### config.mk
export PLATFORM = asap7
export DESIGN_NAME = dna_access_arbiter_flat
export DESIGN_NICKNAME = d
export VERILOG_FILES = /design/src/rtl/dna_access_arbiter_pkg.sv /design/src/rtl/dna_access_arbiter_if.sv /design/src/rtl/dna_access_arbiter_rr.sv /design/src/rtl/dna_access_arbiter.sv /design/src/flat_wrapper.sv
export SDC_FILE = /design/constraint.sdc
export NUM_CORES = 1
export LEC_CHECK = 0
export BUFFER_PORTS_ARGS = -buffer_cell BUFx4_ASAP7_75t_R
export CORE_ASPECT_RATIO = 0.5
export CORE_MARGIN = 2
export CORE_UTILIZATION = 35
export CORNER = WC
export DETAILED_ROUTE_END_ITERATION = 8
export SETUP_SLACK_MARGIN = 2.0
export SYNTH_ARGS = -nofsm -noshare
export SYNTH_HDL_FRONTEND = slang
export SYNTH_SLANG_ARGS = --single-unit
### constraint.sdc
# times in ps, capacitances in fF
create_clock -name clk -period 995 [get_ports clk]
set_input_delay 99.5 -clock clk [delete_from_list [all_inputs] [get_ports clk]]
set_output_delay 99.5 -clock clk [all_outputs]
set_load 1 [all_outputs]
### src/rtl/dna_access_arbiter_pkg.sv
// Shared types and sizes for the DNA access arbiter slice.
package atomik_dna_pkg;

  localparam int unsigned WORDS  = 8;
  localparam int unsigned WORD_W = 32;
  localparam int unsigned IDX_W  = 3;
  localparam int unsigned CNT_W  = 4;
  localparam int unsigned REQ_N  = 2;

  localparam logic REQ_CORE = 1'b0;
  localparam logic REQ_DBG  = 1'b1;

  typedef enum logic [1:0] {
    S_EMPTY = 2'd0,
    S_LOCK  = 2'd1,
    S_SERVE = 2'd2
  } state_e;

endpackage

### src/rtl/dna_access_arbiter_if.sv
// Loader-side inputs plus the two-requester read port of the DNA arbiter.
interface dna_access_arbiter_if;
  import atomik_dna_pkg::*;

  logic [WORDS*WORD_W-1:0] dna_storage;
  logic                    otp_en;
  logic                    core_enable;
  logic                    loader_busy;
  logic [REQ_N-1:0]        req_valid;
  logic [IDX_W-1:0]        req_idx0;
  logic [IDX_W-1:0]        req_idx1;
  logic [REQ_N-1:0]        req_ready;
  logic                    rsp_valid;
  logic                    rsp_id;
  logic [WORD_W-1:0]       rsp_data;
  logic                    rsp_burned;
  logic [CNT_W-1:0]        words_left;
  logic                    pad_exhausted;

  modport slave (
    input  dna_storage, otp_en, core_enable, loader_busy, req_valid, req_idx0, req_idx1,
    output req_ready, rsp_valid, rsp_id, rsp_data, rsp_burned, words_left, pad_exhausted
  );

  modport master (
    output dna_storage, otp_en, core_enable, loader_busy, req_valid, req_idx0, req_idx1,
    input  req_ready, rsp_valid, rsp_id, rsp_data, rsp_burned, words_left, pad_exhausted
  );

endinterface

### src/rtl/dna_access_arbiter_rr.sv
// Two-way round-robin arbiter; the pointer remembers the last accepted requester.
module rr_arbiter2
  import atomik_dna_pkg::*;
(
  input  logic             clk,
  input  logic             rst_n,
  input  logic             en_i,
  input  logic [REQ_N-1:0] valid_i,
  output logic [REQ_N-1:0] gnt_c_o
);

  logic last_q, last_d;

  // Reset as if requester 1 won last, so requester 0 takes the first tie.
  always_ff @(posedge clk or negedge rst_n) begin
    if (!rst_n) last_q <= REQ_DBG;
    else        last_q <= last_d;
  end

  always_comb begin
    gnt_c_o = '0;
    last_d  = last_q;
    if (en_i) begin
      unique case (valid_i)
        2'b01:   gnt_c_o = 2'b01;
        2'b10:   gnt_c_o = 2'b10;
        2'b11:   gnt_c_o = (last_q == REQ_CORE) ? 2'b10 : 2'b01;
        default: gnt_c_o = 2'b00;
      endcase
    end
    if (|gnt_c_o) last_d = gnt_c_o[1];
  end

endmodule

### src/rtl/dna_access_arbiter.sv
// Captures the committed DNA image and serves word reads to two requesters,
// with optional burn-on-read and lockout while the loader is active.
module dna_access_arbiter
  import atomik_dna_pkg::*;
(
  input logic                 clk,
  input logic                 rst_n,
  dna_access_arbiter_if.slave bus
);

  state_e                       state_q, state_d;
  logic [WORDS-1:0][WORD_W-1:0] mirror_q, mirror_d;
  logic [WORDS-1:0]             mask_q, mask_d;
  logic                         otp_q, otp_d;
  logic [CNT_W-1:0]             left_q, left_d;
  logic                         pad_q, pad_d;
  logic                         core_en_q;
  logic                         rsp_valid_q, rsp_valid_d;
  logic                         rsp_id_q, rsp_id_d;
  logic [WORD_W-1:0]            rsp_data_q, rsp_data_d;
  logic                         rsp_burned_q, rsp_burned_d;

  logic                         rise_c;
  logic                         arb_en_c;
  logic [REQ_N-1:0]             gnt_c;
  logic [IDX_W-1:0]             idx_c;

  assign rise_c   = bus.core_enable & ~core_en_q;
  // No grants while the mirror is being cleared or reloaded this cycle.
  assign arb_en_c = (state_q == S_SERVE) & ~bus.loader_busy & ~rise_c;
  assign idx_c    = gnt_c[1] ? bus.req_idx1 : bus.req_idx0;

  rr_arbiter2 u_rr (
    .clk     (clk),
    .rst_n   (rst_n),
    .en_i    (arb_en_c),
    .valid_i (bus.req_valid),
    .gnt_c_o (gnt_c)
  );

  always_ff @(posedge clk or negedge rst_n) begin
    if (!rst_n) begin
      state_q      <= S_EMPTY;
      mirror_q     <= '0;
      mask_q       <= '1;
      otp_q        <= 1'b0;
      left_q       <= '0;
      pad_q        <= 1'b0;
      core_en_q    <= 1'b0;
      rsp_valid_q  <= 1'b0;
      rsp_id_q     <= 1'b0;
      rsp_data_q   <= '0;
      rsp_burned_q <= 1'b0;
    end else begin
      state_q      <= state_d;
      mirror_q     <= mirror_d;
      mask_q       <= mask_d;
      otp_q        <= otp_d;
      left_q       <= left_d;
      pad_q        <= pad_d;
      core_en_q    <= bus.core_enable;
      rsp_valid_q  <= rsp_valid_d;
      rsp_id_q     <= rsp_id_d;
      rsp_data_q   <= rsp_data_d;
      rsp_burned_q <= rsp_burned_d;
    end
  end

  always_comb begin
    state_d      = state_q;
    mirror_d     = mirror_q;
    mask_d       = mask_q;
    otp_d        = otp_q;
    left_d       = left_q;
    rsp_valid_d  = 1'b0;
    rsp_id_d     = rsp_id_q;
    rsp_data_d   = rsp_data_q;
    rsp_burned_d = rsp_burned_q;

    if (bus.loader_busy) begin
      state_d  = S_LOCK;
      mirror_d = '0;
      mask_d   = '1;
      left_d   = '0;
    end else if (rise_c) begin
      state_d  = S_SERVE;
      mirror_d = bus.dna_storage;
      otp_d    = bus.otp_en;
      mask_d   = '0;
      left_d   = CNT_W'(WORDS);
    end else begin
      if (state_q == S_LOCK) state_d = S_EMPTY;
      if (|gnt_c) begin
        rsp_valid_d  = 1'b1;
        rsp_id_d     = gnt_c[1];
        rsp_data_d   = mask_q[idx_c] ? '0 : mirror_q[idx_c];
        rsp_burned_d = mask_q[idx_c];
        // First read of a word under burn-on-read destroys it.
        if (otp_q && !mask_q[idx_c]) begin
          mask_d[idx_c]   = 1'b1;
          mirror_d[idx_c] = '0;
          if (left_q != '0) left_d = left_q - CNT_W'(1);
        end
      end
    end

    pad_d = otp_d && (left_d == '0);
  end

  assign bus.req_ready     = gnt_c;
  assign bus.rsp_valid     = rsp_valid_q;
  assign bus.rsp_id        = rsp_id_q;
  assign bus.rsp_data      = rsp_data_q;
  assign bus.rsp_burned    = rsp_burned_q;
  assign bus.words_left    = left_q;
  assign bus.pad_exhausted = pad_q;

endmodule

### src/flat_wrapper.sv
// flat-port wrapper written by rule: the top's interface ports become plain ports
module dna_access_arbiter_flat import atomik_dna_pkg::*;
  (clk, rst_n, bus_dna_storage, bus_otp_en, bus_core_enable, bus_loader_busy, bus_req_valid, bus_req_idx0, bus_req_idx1, bus_req_ready, bus_rsp_valid, bus_rsp_id, bus_rsp_data, bus_rsp_burned, bus_words_left, bus_pad_exhausted);
  dna_access_arbiter_if bus_i ();
  input logic clk;
  input logic rst_n;
  input wire logic [$bits(bus_i.dna_storage)-1:0] bus_dna_storage;
  input wire logic [$bits(bus_i.otp_en)-1:0] bus_otp_en;
  input wire logic [$bits(bus_i.core_enable)-1:0] bus_core_enable;
  input wire logic [$bits(bus_i.loader_busy)-1:0] bus_loader_busy;
  input wire logic [$bits(bus_i.req_valid)-1:0] bus_req_valid;
  input wire logic [$bits(bus_i.req_idx0)-1:0] bus_req_idx0;
  input wire logic [$bits(bus_i.req_idx1)-1:0] bus_req_idx1;
  output wire logic [$bits(bus_i.req_ready)-1:0] bus_req_ready;
  output wire logic [$bits(bus_i.rsp_valid)-1:0] bus_rsp_valid;
  output wire logic [$bits(bus_i.rsp_id)-1:0] bus_rsp_id;
  output wire logic [$bits(bus_i.rsp_data)-1:0] bus_rsp_data;
  output wire logic [$bits(bus_i.rsp_burned)-1:0] bus_rsp_burned;
  output wire logic [$bits(bus_i.words_left)-1:0] bus_words_left;
  output wire logic [$bits(bus_i.pad_exhausted)-1:0] bus_pad_exhausted;
  assign bus_i.dna_storage = bus_dna_storage;
  assign bus_i.otp_en = bus_otp_en;
  assign bus_i.core_enable = bus_core_enable;
  assign bus_i.loader_busy = bus_loader_busy;
  assign bus_i.req_valid = bus_req_valid;
  assign bus_i.req_idx0 = bus_req_idx0;
  assign bus_i.req_idx1 = bus_req_idx1;
  assign bus_req_ready = bus_i.req_ready;
  assign bus_rsp_valid = bus_i.rsp_valid;
  assign bus_rsp_id = bus_i.rsp_id;
  assign bus_rsp_data = bus_i.rsp_data;
  assign bus_rsp_burned = bus_i.rsp_burned;
  assign bus_words_left = bus_i.words_left;
  assign bus_pad_exhausted = bus_i.pad_exhausted;
  dna_access_arbiter u_core (.clk(clk), .rst_n(rst_n), .bus(bus_i));
endmodule
==> results of run 1 <==
## where the power goes
group	switching, mW	internal, mW
Combinational	0.0564	0.0502
Clock	0.102	0.116
Sequential	0.0104	0.203
## flip-flops by register name, indices dropped and copies added, names as in the netlist, 2 cells and up
name	count
u_core.mirror_q	256
u_core.state_q	2
u_core.bus.rsp_data	32
u_core.bus.words_left	4
u_core.mask_q	8
## synth_stat cells, types with 2 or more instances
cell type	n
NAND2x1	24
AO21x1	10
AOI22x1	2
AO22x1	24
BUFx6f	28
AO31x2	2
OA22x2	2
AO22x2	240
AOI21x1	8
OR3x1	8
AND4x1	2
OAI22x1	82
OR2x2	5
AO211x2	2
NAND2x2	5
AO33x2	44
OA211x2	3
BUFx4f	4
INVx1	311
DFFASRHQNx1	309
OA31x2	2
OR4x1	37
AND3x1	4
AND2x2	9
NOR2x1	4
AO32x1	33
BUFx3	13
OA21x2	12
BUFx2	88
OAI21x1	3
## logic make-up (layout without fill, tap and decap cells)
kind of cell / after synthesis / in the layout / synth area share (%)
AOI/OAI and AO/OA: 473 / 473 / 30.3
other: 1 / 309 / 0.0199
and+or+nand+nor: 101 / 101 / 4.56
DFF: 309 / 309 / 53.2
buffers and inverters: 447 / 694 / 11.9
## critical path: cells and delay by family, from the launching register on
kind / cells / cell delay, ps
compound gates: 5 / 324
buf+inv: 2 / 142
flops: 1 / 108
simple gates: 3 / 215
## final timing paths
check | end | slack [ps] | cells after the start
worst max-delay path | u_core.bus.rsp_data[25] | 175 | 10
worst min-delay path | u_core.mirror_q[238] | 12 | 2
worst max register to register | u_core.bus.rsp_data[25] | 175 | 10
worst min register to register | u_core.bus.rsp_id | 84 | 1
max in group asynchronous | u_core.mirror_q[209] | 716 | 4
min in group asynchronous | u_core.mirror_q[136] | 19 | 3
## area by class of cell
class                   instances  area (sq um)  share of cell area [%]
multi-input cells             574          76.7                    28.6
repair buffers                350          35.3                    13.1
inverters                     313          13.7                    5.12
tie cells                     309          13.5                    5.03
flip-flops and latches        309           117                    43.6
clock inverters                 3         0.292                   0.109
well taps                     163          4.75                    1.77
clock buffers                  28          7.04                    2.62
## layout by cell type, fill, tap and decap left out, types with 5 or more instances in the layout
cell,netlist,layout
AO33x2,44,44
OAI22x1,82,82
OA21x2,12,12
OR2x2,5,5
AOI21x1,8,8
OR4x1,37,37
TIEHIx1,1,309
OR3x1,8,8
INVx1,311,311
NAND2x2,5,5
AO22x1,24,24
AO32x1,33,33
BUFx5,0,6
AND2x2,9,9
AO21x1,10,10
BUFx8,0,5
AO22x2,240,240
BUFx16f,0,16
DFFASRHQNx1,309,309
BUFx2,88,24
NAND2x1,24,24
BUFx4,0,309
BUFx3,13,10
## metrics by stage
step	std cells	utilization, %	hold WS [ps]	power [mW]
after global routing	2049	43.3	4.59	0.557
after detailed placement	2015	42.0	85.0	0.326
after floorplan	1639	-	56.7	0.281
final	2049	43.3	12.2	0.541
after global placement	2015	42.0	85.6	0.325
after CTS	2048	43.3	3.50	0.541
## layer usage
layer	GRT usage, %	vias up	routed length [microns]
M7	0	-	0
M4	2.45	383	742
M1	-	5465	-
M5	3.83	2	519
M3	19.9	1410	3500
M2	19.9	9362	2260
M6	0	0	0
## timing repair
action,4_1_cts,5_1_grt
resized for setup,0,0
hold buffers,2,1
hold endpoints to repair,78,3
==> out/summary.md, run 1 <==
### Yosys
* DFFASRHQNx1 (53%), AO22x2 (16%), INVx1 (6.2%), OAI22x1 (5.4%), AO33x2 (2.9%) — top post-synthesis cells by area
* 1 — synth warn
* 0.165 sq um — average cell area after synthesis
* 220 sq um — post-synthesis instance area
* 100% — proportion of register bits with asynchronous set or reset after synthesis
* DFFASRHQNx1 — top flip-flop cell by instance count after synthesis
* 41 — distinct cell type count of the synthesized netlist
* 1331 — cell count after synthesis
* 309 — flop and latch count out of synthesis
* 53.2% — Seq/Total Area, Yosys
* 53.2% — fraction of post-synthesis cell area in the top cell type by area
* DFFASRHQNx1 — most area-hungry cell type in the Yosys netlist

### Die
* 35.4% — effective utilization at floorplan
* 65 — row cnt
* 621 sq um — core box area
* 311 — I/O pin count
* 39.5 microns — Die Span X
* 857 sq um — total die area
* 21.7 microns — vertical die dimension

### Timing
* 0 — Final setup viols
* 1220 MHz — maximum achievable frequency
* 13.5 ps — clock tree skew after final layout
* 0 ps — setup_tns
* 0 — number of hold-slack violations in the final timing report
* no — RSZ-0062 raised after global routing
* 20.5% — Slew HR
* 82.4% — final worst-path cycle share
* 175 ps — final setup margin
* 0 — Pins Over Slew Limit
* 820 ps — clock period minus final worst setup slack
* 254 ps — measured slew at the worst slew-check pin

### Worst setup path
* 1106 ps — CP Data Required Time
* AO211x2 — cell with the most instances on the worst path
* AO211x2, AO211x2, INVx4, NAND2x1, AOI221x1, NAND2x2, BUFx3, OAI22x1, OR4x1, AO32x1 — critical path, cell by cell
* register — CP endpoint kind
* 931 ps — worst endpoint data arrival time
* register — kind of start point of the critical path
* 108 ps — maximum single-stage delay on the critical path
* u_core.core_en_q — Crit. Startpoint
* 14 — peak fanout along the critical path
* DFFASRHQNx1 — worst-path cell with the longest stage delay
* u_core.core_en_q — beginning of the worst register-to-register path
* register to register — kind of critical path

### Worst hold path
* bus_dna_storage[238] — Hold Crit Start
* primary input to register — Hold Crit Class

### Drt
* 16622 — routed via count
* 0 — antenna viol nets, final
* 4 — number of search-and-repair iterations in the first detailed-routing pass
* 0 — DRC violation count after routing
* 510 — number of violations reported at the end of detailed-routing iteration 0
* 3.43 microns — average detailed-routed wire length per instance
* 7.02 mm — total routed wirelength
* 8.11 — post-DR vias/cell

### Placed design
* 176 ps — worst setup slack before clock tree synthesis
* 0.565 — RD Place Congestion
* 310 — Port-buffer cells
* 4.99 mm — final HPWL from detailed placement
* 261 sq um — total cell area at the placement stage

### Final layout
* 2144 — number of nets at the end of the flow
* 0 — Diodes inserted
* 269 sq um — Non-Filler Cell Area, Final
* 22.0% — post-synthesis to final-layout area growth
* 3062 — total of fill cells in the finished design
* 37.8% — share of final-layout standard cells stronger than drive strength 1

### Global route
* 89 — pin count of the biggest net entering global routing
* 0 — global route overflow
* 9.94 mm — wire length of the first global-routing pass
* 14599 — number of global-route vias before repair
* 9.48% — global-route usage over all layers

### Clock tree
* 309 — CTS Sinks
* done — TritonCTS clock tree
* 25 ps — CTS clk-pin slew, worst paths
* 128 ps — clock latency at the later pin of the worst-skew pair
* 0 — setup bufs post-CTS
* 18 — clock buffer count from CTS
* 3 — maximum clock insertion buffer count
* 1 — H-tree Lvls
* BUFx8 — root buffer cell

### Power
* 2010 nW/um^2 — power density of the placed cells
* 1.32 mV — peak ir drop on the vdd network
* 2710 nW — Leak Pwr

### Flow run
* 0 — Maximum Capacitance Violations

### Run status
* completed — status

No activity file was read; power rests on OpenSTA's default activity.
==> run 2, diff against run 1 <==
- clock period: 995 -> 709 ps (I/O delays scaled with it)
==> run 2 against run 1 <==
  * Clock skew decreased by 0.94 ps
  * Core utilization rose by 3.6 points
  * Total power grew 44%
  * Combinational power up 61%
  * Wire length rose by 1.5%
  * Sequential power grew 40%
  * Die area stayed put
  * Critical endpoint is now u_core.bus.rsp_data[28]
==> out/summary.md, run 2 (synthesis gave the netlist of run 1 again) <==
### Timing
* 12.1 ps — Hold Worst Slack
* 1460 MHz — maximum achievable frequency
* 0 ps — setup_tns
* 12.6 ps — clock tree skew after final layout
* 0 — Final setup viols
* 96.3% — final worst-path cycle share
* 0 — Pins Over Slew Limit
* no — RSZ-0062 raised after global routing
* 0 — number of hold-slack violations in the final timing report
* 26.0 ps — final setup margin
* 9.94% — Slew HR
* 288 ps — measured slew at the worst slew-check pin
* 683 ps — clock period minus final worst setup slack

### Global route
* 9.62% — global-route usage over all layers
* 0 — global route overflow
* 102 — pin count of the biggest net entering global routing
* 10.2 mm — wire length of the first global-routing pass
* 16048 — number of global-route vias before repair

### Flow run
* 0 — Maximum Capacitance Violations

### Worst setup path
* register to register — kind of critical path
* 26 ps — flop2flop setup slack
* DFFASRHQNx1 — worst-path cell with the longest stage delay
* 30 — peak fanout along the critical path
* u_core.bus.rsp_data[28] — terminus of the critical flop-to-flop path
* 3 — buffering stage count on the worst path with inverters included
* 792 ps — worst endpoint data arrival time
* u_core.state_q[1] — beginning of the worst register-to-register path
* 818 ps — CP Data Required Time
* compound AO/OA/AOI/OAI gates — cell family contributing the most delay on the critical path
* AO211x2, AO211x2, BUFx2, NAND2x1, AOI22x1, BUFx6f, NAND2x2, BUFx6f, OAI22x1, OR4x1, AO32x1 — critical path, cell by cell
* 106 ps — maximum single-stage delay on the critical path
* register — kind of start point of the critical path
* register — CP endpoint kind
* 11 — number of cells on the worst reg-to-reg path

### Placed design
* 5.18 mm — final HPWL from detailed placement
* 0.587 — RD Place Congestion
* 21.4 ps — worst setup slack before clock tree synthesis
* 310 — Port-buffer cells

### Power
* 2680 nW/um^2 — power density of the placed cells
* 3040 nW — Leak Pwr
* 31.0% — Sw Share
* 38.9% — Clock power frac
* 22.6% — logic gate share of total power
* 0.778 mW — Pwr Total
* 38.5% — sequential share of power
* 0.534 mW — Int Power
* 0.241 mW — power spent charging and discharging nets
* 1.36 mV — peak ir drop on the vdd network

### Die
* 621 sq um — core box area
* 21.7 microns — vertical die dimension
* 39.5 microns — Die Span X
* 35.4% — effective utilization at floorplan
* 311 — I/O pin count
* 857 sq um — total die area
* 65 — row cnt

### Clock tree
* BUFx8 — root buffer cell
* 309 — CTS Sinks
* 3 — maximum clock insertion buffer count
* 18 — clock buffer count from CTS
* 1 — H-tree Lvls
* 24 ps — CTS clk-pin slew, worst paths
* done — TritonCTS clock tree
* 126 ps — clock latency at the later pin of the worst-skew pair

### Final layout
* u_core.mirror_q — register with the highest flop count
* 32.2% — post-synthesis to final-layout area growth
* 46.1% — share of final-layout standard cells stronger than drive strength 1
* 0 — Diodes inserted
* 2434 — number of nets at the end of the flow
* INVx1 — most common cell after layout, fill and taps aside
* INVx1 (311), BUFx4 (309), DFFASRHQNx1 (309), TIEHIx1 (309), BUFx2 (293) — top library cells by usage in the layout, fill and taps aside
* 256 — flip-flop count of the largest register after layout

### Drt
* 17776 — routed via count
* 7.13 mm — total routed wirelength
* 5 — number of search-and-repair iterations in the first detailed-routing pass
* 7.60 — post-DR vias/cell
* 0 — DRC violation count after routing
* 3.04 microns — average detailed-routed wire length per instance
* 0 — antenna viol nets, final
* 419 — number of violations reported at the end of detailed-routing iteration 0

### Run status
* completed — status

### Worst hold path
* bus_dna_storage[113] — Hold Crit Start
* u_core.mirror_q[113] — hold-critical path endpoint
* primary input to register — Hold Crit Class
* 3 — number of cells on the worst hold path

## run 2: changes by cell type in the layout (fill, tap and decap cells not counted), sizes merged
cell	delta
BUF	+290
INV	+1
## run 2: worst min-delay path: stages
cell and delay, ps:
BUFx2 23, BUFx4 37, AO22x2 32
## run 2: repair_timing
| item | in CTS | in global routing |
|---|---|---|
| setup buffers | 0 | 5 |
| setup endpoints to repair | 0 | 89 |
| hold endpoints to repair | 339 | 0 |
| hold buffers | 261 | 0 |
## run 2: worst max-delay path by stage
stage | cells past startpoint | from | endpoint | slack (ps)
after floorplan | 11 | u_core.core_en_q | u_core.bus.pad_exhausted | 68
after global placement | 10 | u_core.core_en_q | u_core.bus.rsp_data[20] | 27
after detailed placement | 10 | u_core.core_en_q | u_core.bus.rsp_data[20] | 21
after CTS | 10 | u_core.core_en_q | u_core.bus.rsp_data[17] | 11
after global routing | 11 | u_core.state_q[1] | u_core.bus.rsp_data[28] | 10
final | 11 | u_core.state_q[1] | u_core.bus.rsp_data[28] | 26
## run 2: routing by layer
| metal | up-vias | wire [microns] | track usage, % |
|---|---|---|---|
| M7 | - | 0 | 0 |
| M6 | 0 | 0 | 0 |
| M5 | 10 | 529 | 4.01 |
| M4 | 415 | 706 | 2.09 |
| M3 | 1379 | 3570 | 20.4 |
| M2 | 9926 | 2320 | 20.3 |
| M1 | 6046 | - | - |
## run 2: cell type report
class / instances / area (sq um)
clock buffer: 28 / 6.98
tap: 163 / 4.75
fill: 3032 / 330
tie: 309 / 13.5
multi-input combinational: 574 / 76.9
timing repair buffer: 640 / 57.6
inverter: 313 / 13.7
clock inverter: 4 / 0.335
sequential: 309 / 117
## run 2: power by group through the flow
| stage | combinational (mW) | clock (mW) | sequential, mW |
|---|---|---|---|
| detailed placement | 0.154 | 0 | 0.305 |
| global route | 0.184 | 0.316 | 0.301 |
| CTS | 0.175 | 0.305 | 0.300 |
| floorplan | 0.0910 | 0 | 0.303 |
| global placement | 0.154 | 0 | 0.305 |
| finish | 0.176 | 0.303 | 0.300 |
## run 2: per-stage QoR
stage,std cells,area (sq um),utilization (%)
final,2340,291,46.9
after global routing,2340,291,46.9
after CTS,2335,290,46.8
after detailed placement,2042,264,42.5
after global placement,2042,264,42.5
after floorplan,1639,234,-
==> run 3, diff against run 2 <==
- SYNTH_HIERARCHICAL: unset -> 1
- SYNTH_MINIMUM_KEEP_SIZE: unset -> 0
==> run 3 against run 2 <==
  * Maximum frequency down 1.7%
  * Sequential share of layout area up 0.17 points
  * Largest cell class unchanged
  * Largest power group is now sequential cells
  * Flip-flop and latch count unchanged
==> out/summary.md, run 3 <==
### Final layout
* 0 — Diodes inserted
* 290 sq um — Non-Filler Cell Area, Final
* 2417 — number of nets at the end of the flow
* u_core/mirror_q — register with the highest flop count
* INVx1 (311), BUFx4 (309), DFFASRHQNx1 (309), TIEHIx1 (309), BUFx2 (302) — top library cells by usage in the layout, fill and taps aside
* 35.7% — post-synthesis to final-layout area growth
* 49.2% — share of final-layout standard cells stronger than drive strength 1
* 256 — flip-flop count of the largest register after layout
* INVx1 — most common cell after layout, fill and taps aside

### Placed design
* 310 — Port-buffer cells
* 4.82 mm — final HPWL from detailed placement
* 0.558 — RD Place Congestion
* 263 sq um — total cell area at the placement stage

### Yosys
* 54.9% — Seq/Total Area, Yosys
* 0.169 sq um — average cell area after synthesis
* INVx1 — leading cell type by number of instances after synthesis
* 3.52% — Simple-Gate Fraction of Synth Area
* compound AO/OA/AOI/OAI gates — main combinational cell family by area after synthesis
* DFFASRHQNx1 (55%), AO22x2 (16%), OA22x2 (6.8%), INVx1 (6.4%), OAI22x1 (2.3%) — top post-synthesis cells by area
* 35 — distinct cell type count of the synthesized netlist
* DFFASRHQNx1 — top flip-flop cell by instance count after synthesis
* 34 — synth warn
* 309 — flop and latch count out of synthesis
* 1260 — cell count after synthesis
* 0% — share of synthesized cell area in full adder, half adder and majority cells
* 100% — proportion of register bits with asynchronous set or reset after synthesis
* 0% — xor-xnor portion of the synthesized cell area
* DFFASRHQNx1 — most area-hungry cell type in the Yosys netlist
* 214 sq um — post-synthesis instance area
* 54.9% — fraction of post-synthesis cell area in the top cell type by area
* INVx1 (311), DFFASRHQNx1 (309), AO22x2 (240) — Synth top cells by count
* 31.4% — post-synthesis compound-gate area fraction

### Drt
* 410 — number of violations reported at the end of detailed-routing iteration 0
* 16853 — routed via count
* 4 — number of search-and-repair iterations in the first detailed-routing pass
* 6.66 mm — total routed wirelength
* 2.87 microns — average detailed-routed wire length per instance
* 0 — DRC violation count after routing
* 0 — antenna viol nets, final
* 7.27 — post-DR vias/cell

### Run status
* completed — status

### Worst setup path
* u_core/core_en_q — Crit. Startpoint
* 803 ps — worst endpoint data arrival time
* 14 ps — flop2flop setup slack
* 18 — peak fanout along the critical path
* register — kind of start point of the critical path
* register to register — kind of critical path
* 817 ps — CP Data Required Time
* register — CP endpoint kind
* u_core/core_en_q — beginning of the worst register-to-register path

### Power
* 2800 nW/um^2 — power density of the placed cells
* 2970 nW — Leak Pwr
* 1.28 mV — peak ir drop on the vdd network

### Timing
* yes — RSZ-0062 raised after global routing
* 695 ps — clock period minus final worst setup slack
* 0 — number of hold-slack violations in the final timing report
* 0 — Pins Over Slew Limit
* 0 — Final setup viols
* 12.4 ps — clock tree skew after final layout
* 6.16 ps — Hold Worst Slack
* 20.4% — Slew HR
* 98.0% — final worst-path cycle share
* 255 ps — measured slew at the worst slew-check pin
* 1440 MHz — maximum achievable frequency

### Global route
* 0 — global route overflow
* 15636 — number of global-route vias before repair
* 71 — pin count of the biggest net entering global routing
* 9.62 mm — wire length of the first global-routing pass
* 9.29% — global-route usage over all layers

### Clock tree
* 124 ps — clock latency at the later pin of the worst-skew pair
* 309 — CTS Sinks
* done — TritonCTS clock tree
* 17 — clock buffer count from CTS
* BUFx8 — root buffer cell
* 3 — maximum clock insertion buffer count
* 1 — H-tree Lvls
* 23 ps — CTS clk-pin slew, worst paths

### Die
* 35.5% — effective utilization at floorplan
* 64 — row cnt
* 21.5 microns — vertical die dimension
* 602 sq um — core box area
* 311 — I/O pin count
* 38.9 microns — Die Span X
* 836 sq um — total die area

### Worst hold path
* primary input to register — Hold Crit Class
* bus_req_valid[0] — Hold Crit Start

### Flow run
* 0 — Maximum Capacitance Violations

-- run 3: cell count changes in the layout (fill, tap and decap cells not counted), sizes merged, moves of 8 or more --
cell,before,now
OA22,2,100
OAI22,82,33
AO33,44,0
OR4,37,0
AO32,33,2
AND4,2,32
NAND2,29,7
AOI22,2,21
BUF,668,679
AND3,4,12
-- run 3: power by group --
part	total, mW	switching (mW)	internal, mW
Combinational	0.197	0.0874	0.108
Clock	0.278	0.135	0.142
Sequential	0.336	0.0222	0.313
-- run 3: logic make-up after synthesis --
kind of cell    after synthesis
compound gates              469
flops                       309
other cells                   2
simple gates                 76
buf+inv                     404
-- run 3: per-stage QoR --
| step | setup TNS [ps] | power, mW | instances | worst slack [ps] | utilization, % |
|---|---|---|---|---|---|
| global placement | 0 | 0.517 | 2019 | 3.38 | 43.7 |
| finish | 0 | 0.810 | 2318 | 14.2 | 48.1 |
| CTS | 0 | 0.812 | 2308 | 3.22 | 47.9 |
| global route | -2.52 | 0.836 | 2318 | -1.61 | 48.1 |
| floorplan | -7270 | 0.430 | 1567 | -47.6 | - |
| detailed placement | -15.9 | 0.518 | 2019 | -2.63 | 43.7 |
-- run 3: critical path: stages (launching register included) --
cell,delay [ps]
DFFASRHQNx1,87
AO21x2,38
NOR2x1,18
AND2x2,34
OA211x2,78
AND2x4,43
AO32x1,53
AO32x1,54
AO22x2,50
OR3x2,64
OA21x2,47
BUFx6f,37
AO22x2,55
-- run 3: layout make-up --
class,count,area [sq um]
Clock buffer,27,6.28
Clock inverter,1,0.0729
Fill cell,3030,312
Inverter,313,13.7
Multi-Input combinational cell,546,74.9
Sequential cell,309,117
Tap cell,161,4.69
Tie cell,309,13.5
Timing Repair Buffer,652,59.3
-- run 3: timing repair --
action                                 CTS  global route
setup endpoints to repair                0           231
endpoints found under the hold margin  326             0
setup buffers                            0             9
hold buffers                           261             0
-- run 3: final timing paths --
check / endpoint / cells after the start
max: u_core/mirror_q[249] / 12
min: u_core/u_rr/last_q / 3
max reg2reg: u_core/mirror_q[249] / 12
min reg2reg: u_core/bus.rsp_data[25] / 1
max in group asynchronous: u_core/mask_q[0] / 5
min in group asynchronous: u_core/u_rr/last_q / 4
-- run 3: layer usage --
layer	track usage, %	wire [microns]	vias up
M7	0	0	-
M2	20.0	2280	9516
M1	-	-	5861
M6	0	0	0
M5	3.85	508	2
M3	19.7	3300	1125
M4	1.70	569	349
